$ cat config.mk
export PLATFORM = asap7
export DESIGN_NAME = ascon_perm_ctrl
export DESIGN_NICKNAME = d
export VERILOG_FILES = /design/src/rtl/ascon_perm_ctrl.sv
export SDC_FILE = /design/constraint.sdc
export NUM_CORES = 1
export LEC_CHECK = 0
export ABC_AREA = 0
export BUFFER_PORTS_ARGS = -buffer_cell BUFx2_ASAP7_75t_R
export CORE_ASPECT_RATIO = 1.4
export CORE_MARGIN = 0.5
export CORE_UTILIZATION = 30
export CORNER = BC
export DETAILED_ROUTE_END_ITERATION = 10
export PLACE_DENSITY_LB_ADDON = 0.25
export SETUP_SLACK_MARGIN = 30.0
export SLEW_MARGIN = 20
export SYNTH_ARGS = -nofsm -noshare
export SYNTH_HDL_FRONTEND = slang
export SYNTH_SLANG_ARGS = --single-unit
export TNS_END_PERCENT = 100
$ cat constraint.sdc
# times in ps, capacitances in fF
create_clock -name clk -period 160 [get_ports clk]
set_input_delay 16 -clock clk [delete_from_list [all_inputs] [get_ports clk]]
set_output_delay 16 -clock clk [all_outputs]
set_load 0.5 [all_outputs]
$ cat src/rtl/ascon_perm_ctrl.sv
// Control sequencer for the bit-serial ASCON permutation: steps LOAD, SUB slices and LIN
// per round, drives the state mux and register enable, and issues the per-round constant.
module ascon_perm_ctrl #(
  parameter int WIDTH    = 320,
  parameter int SLICES   = 64,
  parameter int ROUNDS_A = 12,
  parameter int ROUNDS_B = 6
) (
  input  logic       clk,
  input  logic       rst_n,
  input  logic       start,
  input  logic       mode_b,
  input  logic       abort,
  output logic       ready,
  output logic       busy,
  output logic       done,
  output logic [1:0] mux_sel,
  output logic       state_en,
  output logic [5:0] slice_idx,
  output logic [7:0] round_const,
  output logic [2:0] state_dbg
);

  localparam logic [2:0] IDLE = 3'd0;
  localparam logic [2:0] LOAD = 3'd1;
  localparam logic [2:0] SUB  = 3'd2;
  localparam logic [2:0] LIN  = 3'd3;
  localparam logic [2:0] DONE = 3'd4;

  localparam logic [5:0] SLICE_LAST    = 6'(SLICES - 1);
  localparam logic [3:0] ROUND_LAST    = 4'(ROUNDS_A - 1);
  localparam logic [3:0] ROUND_B_FIRST = 4'(ROUNDS_A - ROUNDS_B);

  // The state is five 64-bit lanes, so one slice cycle touches one bit of every lane.
  if (WIDTH != 5 * SLICES) begin : g_bad_width
    $error("ascon_perm_ctrl: WIDTH must equal 5*SLICES");
  end
  if (SLICES < 2 || SLICES > 64) begin : g_bad_slices
    $error("ascon_perm_ctrl: SLICES must be in 2..64");
  end
  if (ROUNDS_B > ROUNDS_A || ROUNDS_A > 16 || ROUNDS_B < 1) begin : g_bad_rounds
    $error("ascon_perm_ctrl: need 1 <= ROUNDS_B <= ROUNDS_A <= 16");
  end

  logic [2:0] state_q;
  logic [5:0] slice_q;
  logic [3:0] round_q;

  // Handshake: a request is accepted at a rising edge where start=1 and ready=1 (IDLE) and
  // abort=0; start at any other time is dropped, never queued.
  always_ff @(posedge clk or negedge rst_n) begin
    if (!rst_n) begin
      state_q <= IDLE;
      slice_q <= 6'd0;
      round_q <= 4'd0;
    end else if (abort && state_q != IDLE) begin
      state_q <= IDLE;
      slice_q <= 6'd0;
      round_q <= 4'd0;
    end else begin
      case (state_q)
        IDLE: begin
          if (start && !abort) begin
            state_q <= LOAD;
            // p^b runs the last ROUNDS_B rounds of p^a, so it simply starts further in.
            round_q <= mode_b ? ROUND_B_FIRST : 4'd0;
          end
        end
        LOAD: begin
          state_q <= SUB;
          slice_q <= 6'd0;
        end
        SUB: begin
          if (slice_q == SLICE_LAST) begin
            state_q <= LIN;
            slice_q <= 6'd0;
          end else begin
            slice_q <= slice_q + 6'd1;
          end
        end
        LIN: begin
          if (round_q == ROUND_LAST) begin
            state_q <= DONE;
            round_q <= 4'd0;
          end else begin
            state_q <= SUB;
            round_q <= round_q + 4'd1;
          end
        end
        DONE: begin
          state_q <= IDLE;
        end
        default: begin
          state_q <= IDLE;
          slice_q <= 6'd0;
          round_q <= 4'd0;
        end
      endcase
    end
  end

  always_comb begin
    ready       = (state_q == IDLE);
    busy        = (state_q != IDLE);
    done        = (state_q == DONE);
    mux_sel     = 2'd0;
    state_en    = 1'b0;
    slice_idx   = 6'd0;
    round_const = 8'd0;
    case (state_q)
      LOAD: begin
        mux_sel  = 2'd1;
        state_en = 1'b1;
      end
      SUB: begin
        mux_sel     = 2'd2;
        state_en    = 1'b1;
        slice_idx   = slice_q;
        round_const = {4'hF - round_q, round_q};
      end
      LIN: begin
        mux_sel     = 2'd3;
        state_en    = 1'b1;
        round_const = {4'hF - round_q, round_q};
      end
      default: begin
        mux_sel  = 2'd0;
        state_en = 1'b0;
      end
    endcase
  end

  assign state_dbg = state_q;

endmodule

==> results of run 1 <==
[tightest hold or removal path, stage by stage]
cell	delay (ps)
BUFx2	12
OAI21x1	9
NOR3x1	10
[routing by layer]
layer  part of all wire [%]  routed length [um]
M7                        0                   0
M6                        0                   0
M5                      2.6                   8
M4                      5.8                  18
M3                       56                 174
M2                       35                 107
[layout by cell type, fill, tap and decap left out, types with 3 or more instances in the layout]
cell type,synthesis,routed
AND3x1,11,9
AND3x2,1,3
AND4x1,5,5
AO21x1,4,4
AOI21x1,3,3
BUFx2,4,25
BUFx3,1,28
BUFx6f,1,8
DFFASRHQNx1,13,13
INVx1,8,8
NOR2x1,9,9
OA21x2,6,6
OAI21x1,5,5
OR3x1,4,3
OR4x1,4,4
TIEHIx1,1,13
[timing repair]
action                                  CTS  global route
endpoints found under the setup margin   36            36
gates resized for setup                  22             4
gates cloned                              2             0
hold endpoints to repair                 13             0
setup buffers                             7             1
pin swaps                                11             4
hold buffers                              2             0
[layout make-up]
type | count | area (um^2)
multi-input cells | 70 | 7.35
flip-flops and latches | 13 | 4.93
inverters | 12 | 0.729
fillers | 248 | 23.3
well taps | 58 | 1.69
tie cells | 13 | 0.569
clock buffers | 4 | 0.292
repair buffers | 57 | 5.15
[where the power goes]
group	switching, W	total, W	internal [W]
combinational	0.0000965	0.000204	0.000108
clock	0.0000417	0.0000750	0.0000333
sequential	0.0000215	0.000139	0.000118
total	0.000160	0.000418	0.000259
[cell families (layout without fill, tap and decap cells)]
family | Yosys count | in the layout | share of synthesized area, %
flip-flops | 13 | 13 | 36.0
AND/OR/NAND/NOR | 45 | 45 | 31.6
other | 1 | 13 | 0.319
buffers and inverters | 20 | 73 | 10.3
AO/OA/AOI/OAI | 23 | 23 | 19.2
XOR/XNOR | 2 | 2 | 2.56
[path summary, 6_finish.rpt]
check,slack [ps],start,cells past startpoint,to
worst min register to register,45,slice_q[4],1,slice_q[4]
worst max register to register,-18,state_dbg[2],7,slice_q[1]
min in group asynchronous,9,rst_n,3,slice_q[5]
max in group asynchronous,140,rst_n,3,round_q[3]
worst min-delay path,3,start,3,state_dbg[0]
worst max-delay path,-23,state_dbg[2],6,slice_idx[4]
[registers in the layout, indices dropped and copies added (netlist names)]
signal,count
round_q,4
slice_q,6
state_dbg,3
[stage by stage]
| stage | TNS (ps) | instance area (um^2) | cells | setup slack, ps | util [%] |
|---|---|---|---|---|---|
| after floorplan | 0 | 14.3 | 116 | 0.471 | - |
| after global placement | -4.37 | 18.9 | 211 | -2.25 | 42.9 |
| after global routing | -587 | 20.7 | 227 | -28.5 | 47.1 |
| after CTS | -507 | 20.5 | 226 | -22.9 | 46.7 |
| final | -448 | 20.7 | 227 | -22.8 | 47.1 |
| after detailed placement | -10.2 | 18.9 | 211 | -3.45 | 42.9 |
==> impl_metrics.toml, run 1 <==
[run_status]
status = "finished, violations left"
violations = "setup timing"

[grt]
grt_pass1_wl_um = 509
grt_max_degree = 14
use_m2_pct = 14.0
busiest_layer = "M3"
grtUsagem4_pct = 1.60
grt_pass1_vias = 1198
grt_usage_pct = 6.85
grt-ovfl-total = 0
grt_util_m3_pct = 14.9

[clocking]
clk_pin_slew_ps = 19
cts_tree = "done"
cts_num_sinks = 13
cts_made_buffers = 3
cts_root_buf = "BUFx2"
insertion_delay_ps = 31
htreeDepth = 1
cts_buffer_depth = 2

[timing]
finalClockSkew_ps = 2.65
period_share_pct = 114
setup_slack_ps = -22.8
setup_viol = 30
maxSlewViolCount = 0
rsz0062_at_grt = "true"
fmax_mhz = 5470
tightest_slew_ps = 44.0
holdWs_ps = 2.72
finalHoldViolCount = 0
maxSlewHeadroom_pct = 86.3
period_needed_ps = 183

[drt]
finalWirelength_um = 308
final_antenna_net_count = 0
drt_pre_antenna_iters = 3
vias = 1202
routedWlPerCell_um = 1.36
via_per_inst = 5.30
drcViolationCount = 0
dr.first_iter.drc_count = 20

[yosys]
ys_seq_elements = 13
synth_flop_cell = "DFFASRHQNx1"
synth_most_common_cell = "DFFASRHQNx1"
synth_top_area_share_pct = 36.0
async_flop_share_pct = 100
syn_inst = 104
synth_top_cells_by_count = "DFFASRHQNx1, AND3x1, NOR2x1"
netlist-cell-type-count = 32
syn_avg_cell_area_um2 = 0.132
synth_area_leader_cell = "DFFASRHQNx1"
synth_seq_area_share_pct = 36.0
ys_warn_count = 1
synth_area_leaders = "DFFASRHQNx1, AND3x1, NOR2x1, OA21x2, OAI21x1"
syn_area_um2 = 13.7

[critical_path]
crit_arrival_ps = 167
worst_setup_path_start_kind = "flop"
cpPeakStageDelay_ps = 44
cpMostUsedCell = "BUFx6f"
crit_buf_inv = 4
crit_slowest_cell = "DFFASRHQNx1"
crit_family = "buffers and inverters"
critPathCaptureType = "output pin"
crit_type = "reg2out"
cp.required_ps = 144
path_cells = "BUFx6f -> INVx6 -> BUFx6f -> OR3x2 -> NOR2x1 -> BUFx3"
worst-path-max-fanout = 6

[die]
core_um2 = 44.0
row_count = 29
ioPinCount = 28
floorplan.initialDensity_pct = 31.1
die_area_um2 = 60.3
fp.dieW_um = 6.71
die_h_um = 8.99

[pwr]
power.leakage_nw = 12.6
p_total_w = 0.000418
p_per_area_nw_per_um2 = 20200
ir_drop_uv = 6350

[run]
maxCapViolCount = 0

[finish]
layout-drive-gt1-share_pct = 51.5
final_nets = 175
area_growth_pct = 51.2
n_antenna_cell = 0

[place]
gp_congestion = 0.514
place_hpwl_um = 238
io_buffers = 27

[hold_path]
hp-class = "in2reg"
Note: power is estimated with default switching activity, not from simulation.
==> run 2: changes to the inputs <==
--- a/config.mk
+++ b/config.mk
@@ -13,6 +13,7 @@
 export CORNER = BC
 export DETAILED_ROUTE_END_ITERATION = 10
 export PLACE_DENSITY_LB_ADDON = 0.25
+export REMOVE_ABC_BUFFERS = 1
 export SETUP_SLACK_MARGIN = 30.0
 export SLEW_MARGIN = 20
 export SYNTH_ARGS = -nofsm -noshare
==> impl_metrics.toml, run 2 (same netlist as run 1, synthesis figures left out) <==
[run_status]
status = "finished, violations left"
violations = "setup timing"

[pwr]
ir_drop_uv = 6430
p_int_w = 0.000279
p_total_w = 0.000441
switching_share_pct = 36.8
p_per_area_nw_per_um2 = 19900
p_comb_share_pct = 51.0
clockPowerShare_pct = 16.8
p_seq_share_pct = 32.2
power.leakage_nw = 14.4
p_sw_w = 0.000162

[timing]
period_needed_ps = 178
fmax_mhz = 5630
maxSlewHeadroom_pct = 86.4
rsz0062_at_grt = "true"
tightest_slew_ps = 43.4
finalClockSkew_ps = 1.90
setup_slack_ps = -17.7
setup_tns_ps = -402
period_share_pct = 111
maxSlewViolCount = 0
setup_viol = 31
finalHoldViolCount = 0
holdWs_ps = 3.72

[hold_path]
min_from = "start"
whs_path_depth = 3
hold_end = "state_dbg[0]"
hp-class = "in2reg"

[die]
die_h_um = 8.99
row_count = 29
floorplan.initialDensity_pct = 31.1
core_um2 = 44.0
die_area_um2 = 60.3
ioPinCount = 28
fp.dieW_um = 6.71

[place]
post_dp_cell_area_um2 = 19.1
gp_congestion = 0.514
place_hpwl_um = 228
io_buffers = 27

[grt]
grt_max_degree = 14
grt_usage_pct = 6.43
grt-ovfl-total = 0
grt_pass1_vias = 1175
grt_pass1_wl_um = 488

[critical_path]
r2r_cells = 7
rrSetupSlack_ps = -17
crit_arrival_ps = 162
rr_startpoint = "state_dbg[1]"
critPathCaptureType = "output pin"
crit_type = "reg2out"
worst_setup_path_start_kind = "flop"
worst-path-max-fanout = 6
cp.required_ps = 144
r2r-end = "slice_q[2]"

[finish]
final_cell_mix = "BUFx3, BUFx6f, DFFASRHQNx1, TIEHIx1, BUFx2"
area_growth_pct = 62.1
largest_register_ffs = 6
register_area_um2 = 4.93
finish.utilization_pct = 50.5
n_antenna_cell = 0
largest-register = "slice_q"
layout-drive-gt1-share_pct = 54.9
fin_area_um2 = 22.2
multiInputGateArea_um2 = 7.74
n_fill_cell = 239
final_common_cell = "BUFx3"
final_nets = 181

[clocking]
cts_tree = "done"
cts_num_sinks = 13
cts_buffer_depth = 2
cts_root_buf = "BUFx2"
htreeDepth = 1
insertion_delay_ps = 31
cts_made_buffers = 3
clk_pin_slew_ps = 18

[drt]
dr.first_iter.drc_count = 11
drt_pre_antenna_iters = 3
routedWlPerCell_um = 1.29
finalWirelength_um = 300
via_per_inst = 5.14
final_antenna_net_count = 0
vias = 1198
drcViolationCount = 0

[run]
maxCapViolCount = 0
-- run 2: power groups by stage --
| stage | clock network [W] | logic, W | registers, W |
|---|---|---|---|
| 2_1_floorplan | 0 | 0.000108 | 0.000154 |
| 3_3_place_gp | 0 | 0.000183 | 0.000146 |
| 3_5_place_dp | 0 | 0.000184 | 0.000146 |
| 4_1_cts | 0.0000758 | 0.000215 | 0.000142 |
| 5_1_grt | 0.0000788 | 0.000235 | 0.000144 |
| 6_report | 0.0000741 | 0.000225 | 0.000142 |
-- run 2: worst max-delay path by stage --
stage,to,cells after the start,slack (ps),start
final,slice_idx[2],5,-18,state_dbg[1]
after global routing,slice_idx[2],5,-22,state_dbg[1]
after CTS,slice_idx[2],5,-18,state_dbg[1]
after detailed placement,round_q[2],5,-8,state_dbg[2]
after global placement,slice_q[5],5,-7,state_dbg[2]
after floorplan,slice_q[1],5,-33,state_dbg[2]
-- run 2: repair_timing --
action	4_1_cts	5_1_grt
gates cloned	1	0
resized for setup	44	9
setup endpoints to repair	36	36
endpoints found under the hold margin	13	0
hold buffers	2	0
setup buffers	6	5
pin swaps	8	5
-- run 2: through the flow --
stage / std cells / worst slack [ps]
2_1_floorplan: 108 / -32.8
3_3_place_gp: 215 / -7.01
3_5_place_dp: 215 / -7.60
4_1_cts: 228 / -18.3
5_1_grt: 233 / -22.5
6_report: 233 / -17.7
-- run 2: metal layers --
| metal | track usage, % | up-vias | wire length, um |
|---|---|---|---|
| M7 | 0 | - | 0 |
| M6 | 0 | 0 | 0 |
| M5 | 3.28 | 0 | 12 |
| M4 | 1.09 | 16 | 16 |
| M3 | 12.8 | 47 | 157 |
| M2 | 14.2 | 651 | 112 |
| M1 | - | 484 | - |
-- run 2: layout make-up --
type,instances,share of cell area [%]
clock buffer,4,1.31
tie,13,2.56
timing repair buffer,63,28.0
inverter,12,3.42
sequential,13,22.2
multi-input combinational,70,34.9
tap,58,7.62
-- run 2: worst max-delay path, stage by stage, from the launching register on --
cell and delay (ps):
DFFASRHQNx1 45, BUFx3 18, BUFx6f 12, OR3x2 33, NOR2x1 10, BUFx3 13
==> run 3: changes to the inputs <==
--- a/config.mk
+++ b/config.mk
@@ -15,6 +15,7 @@
 export PLACE_DENSITY_LB_ADDON = 0.25
 export REMOVE_ABC_BUFFERS = 1
 export SETUP_SLACK_MARGIN = 30.0
+export SKIP_LAST_GASP = 1
 export SLEW_MARGIN = 20
 export SYNTH_ARGS = -nofsm -noshare
 export SYNTH_HDL_FRONTEND = slang
==> impl_metrics.toml, run 3 (same netlist as run 1, synthesis figures left out) <==
[critical_path]
r2r_cells = 7
crit_start = "state_dbg[1]"
rr_startpoint = "state_dbg[1]"
worst-path-max-fanout = 6
cp.required_ps = 144
rrSetupSlack_ps = -16
critPathCaptureType = "output pin"
cp-endpoint = "slice_idx[2]"
crit_type = "reg2out"
worst_setup_path_start_kind = "flop"
crit_arrival_ps = 162
r2r-end = "slice_q[2]"

[timing]
fmax_mhz = 5630
setup_slack_ps = -17.7
period_share_pct = 111
rsz0062_at_grt = "true"
maxSlewHeadroom_pct = 86.3
finalHoldViolCount = 0
maxSlewViolCount = 0
setup_tns_ps = -405
setup_viol = 31
tightest_slew_ps = 43.7
finalClockSkew_ps = 2.00
period_needed_ps = 178

[drt]
via_per_inst = 5.21
routedWlPerCell_um = 1.29
vias = 1214
final_antenna_net_count = 0
dr.first_iter.drc_count = 6
drt_pre_antenna_iters = 2
drcViolationCount = 0
finalWirelength_um = 301

[run]
maxCapViolCount = 0

[grt]
grt_pass1_vias = 1172
grt-ovfl-total = 0
grt_usage_pct = 6.47
grt_pass1_wl_um = 490
grt_max_degree = 14

[pwr]
p_seq_share_pct = 32.1
p_per_area_nw_per_um2 = 19900
p_comb_share_pct = 51.2
clockPowerShare_pct = 16.7
ir_drop_uv = 6400
power.leakage_nw = 14.3
switching_share_pct = 36.7
p_sw_w = 0.000162
p_int_w = 0.000280

[place]
gp_congestion = 0.514
dp_slack_ps = -7.60
io_buffers = 27
place_hpwl_um = 228

[die]
ioPinCount = 28
die_area_um2 = 60.3
core_um2 = 44.0
fp.dieW_um = 6.71
floorplan.initialDensity_pct = 31.1
row_count = 29
die_h_um = 8.99

[clocking]
cts_num_sinks = 13
cts_buffer_depth = 2
cts_root_buf = "BUFx2"
clk_pin_slew_ps = 17
htreeDepth = 1
cts_tree = "done"
insertion_delay_ps = 31
cts_made_buffers = 3

[finish]
final_nets = 181
largest-register = "slice_q"
final_common_cell = "BUFx3"
area_growth_pct = 62.0
largest_register_ffs = 6
final_cell_mix = "BUFx3, BUFx6f, BUFx2, DFFASRHQNx1, TIEHIx1"
n_fill_cell = 241
n_antenna_cell = 0
layout-drive-gt1-share_pct = 54.9

[run_status]
violations = "setup timing"
status = "finished, violations left"

[hold_path]
hp-class = "in2reg"
[run 3: cell count changes in the layout (fill, tap and decap cells not counted)]
| cell | change |
|---|---|
| BUFx2 | +1 |
| BUFx3 | -1 |
[run 3: stage by stage]
step           hold WS, ps  instance area, um^2  instances  power, W  utilization, %
2_1_floorplan       -0.903                 13.5        108  0.000262               -
3_3_place_gp          20.4                 19.1        215  0.000329            43.4
3_5_place_dp          20.6                 19.1        215  0.000330            43.4
4_1_cts               3.32                 21.3        228  0.000433            48.3
5_1_grt               3.21                 22.2        233  0.000459            50.4
6_report              4.08                 22.2        233  0.000442            50.4
[run 3: area by class of cell]
cell class / count / area [um^2] / area share (%)
tap: 58 / 1.69 / 7.63
timing repair buffer: 63 / 6.20 / 27.9
tie: 13 / 0.569 / 2.56
multi-input combinational: 70 / 7.74 / 34.9
sequential: 13 / 4.93 / 22.2
inverter: 12 / 0.758 / 3.42
clock buffer: 4 / 0.292 / 1.31
[run 3: repair_timing]
item / 4_1_cts / 5_1_grt
hold buffers: 2 / 0
gates resized for setup: 42 / 10
pin swaps: 7 / 6
gates cloned: 1 / 0
setup buffers: 6 / 5
setup endpoints to repair: 36 / 36
endpoints found under the hold margin: 13 / 0
[run 3: how the worst min path moves through the flow]
stage                      from           end  slack [ps]  depth (start not counted)
after floorplan           rst_n    round_q[0]        -0.9                          0
after global placement    rst_n    slice_q[5]          20                          1
after detailed placement  rst_n    slice_q[5]          21                          1
after CTS                 start  state_dbg[0]           3                          3
after global routing      start  state_dbg[0]           3                          3
final                     start  state_dbg[0]           4                          3
[run 3: metal layers]
layer | wire length, um | GRT usage (%) | vias up
M1 | - | - | 483
M2 | 111 | 14.2 | 670
M3 | 159 | 12.9 | 45
M4 | 18 | 1.24 | 16
M5 | 12 | 3.28 | 0
M6 | 0 | 0 | 0
M7 | 0 | 0 | -
[run 3: power groups by stage]
stage          clock network, W  registers [W]  logic, W
2_1_floorplan                 0       0.000154  0.000108
3_3_place_gp                  0       0.000146  0.000183
3_5_place_dp                  0       0.000146  0.000184
4_1_cts               0.0000758       0.000142  0.000215
5_1_grt               0.0000788       0.000144  0.000236
6_report              0.0000737       0.000142  0.000226
[run 3: critical path: stages (launching register included)]
cell         delay, ps
DFFASRHQNx1         44
BUFx3               18
BUFx6f              12
OR3x2               33
NOR2x1              10
BUFx3               13
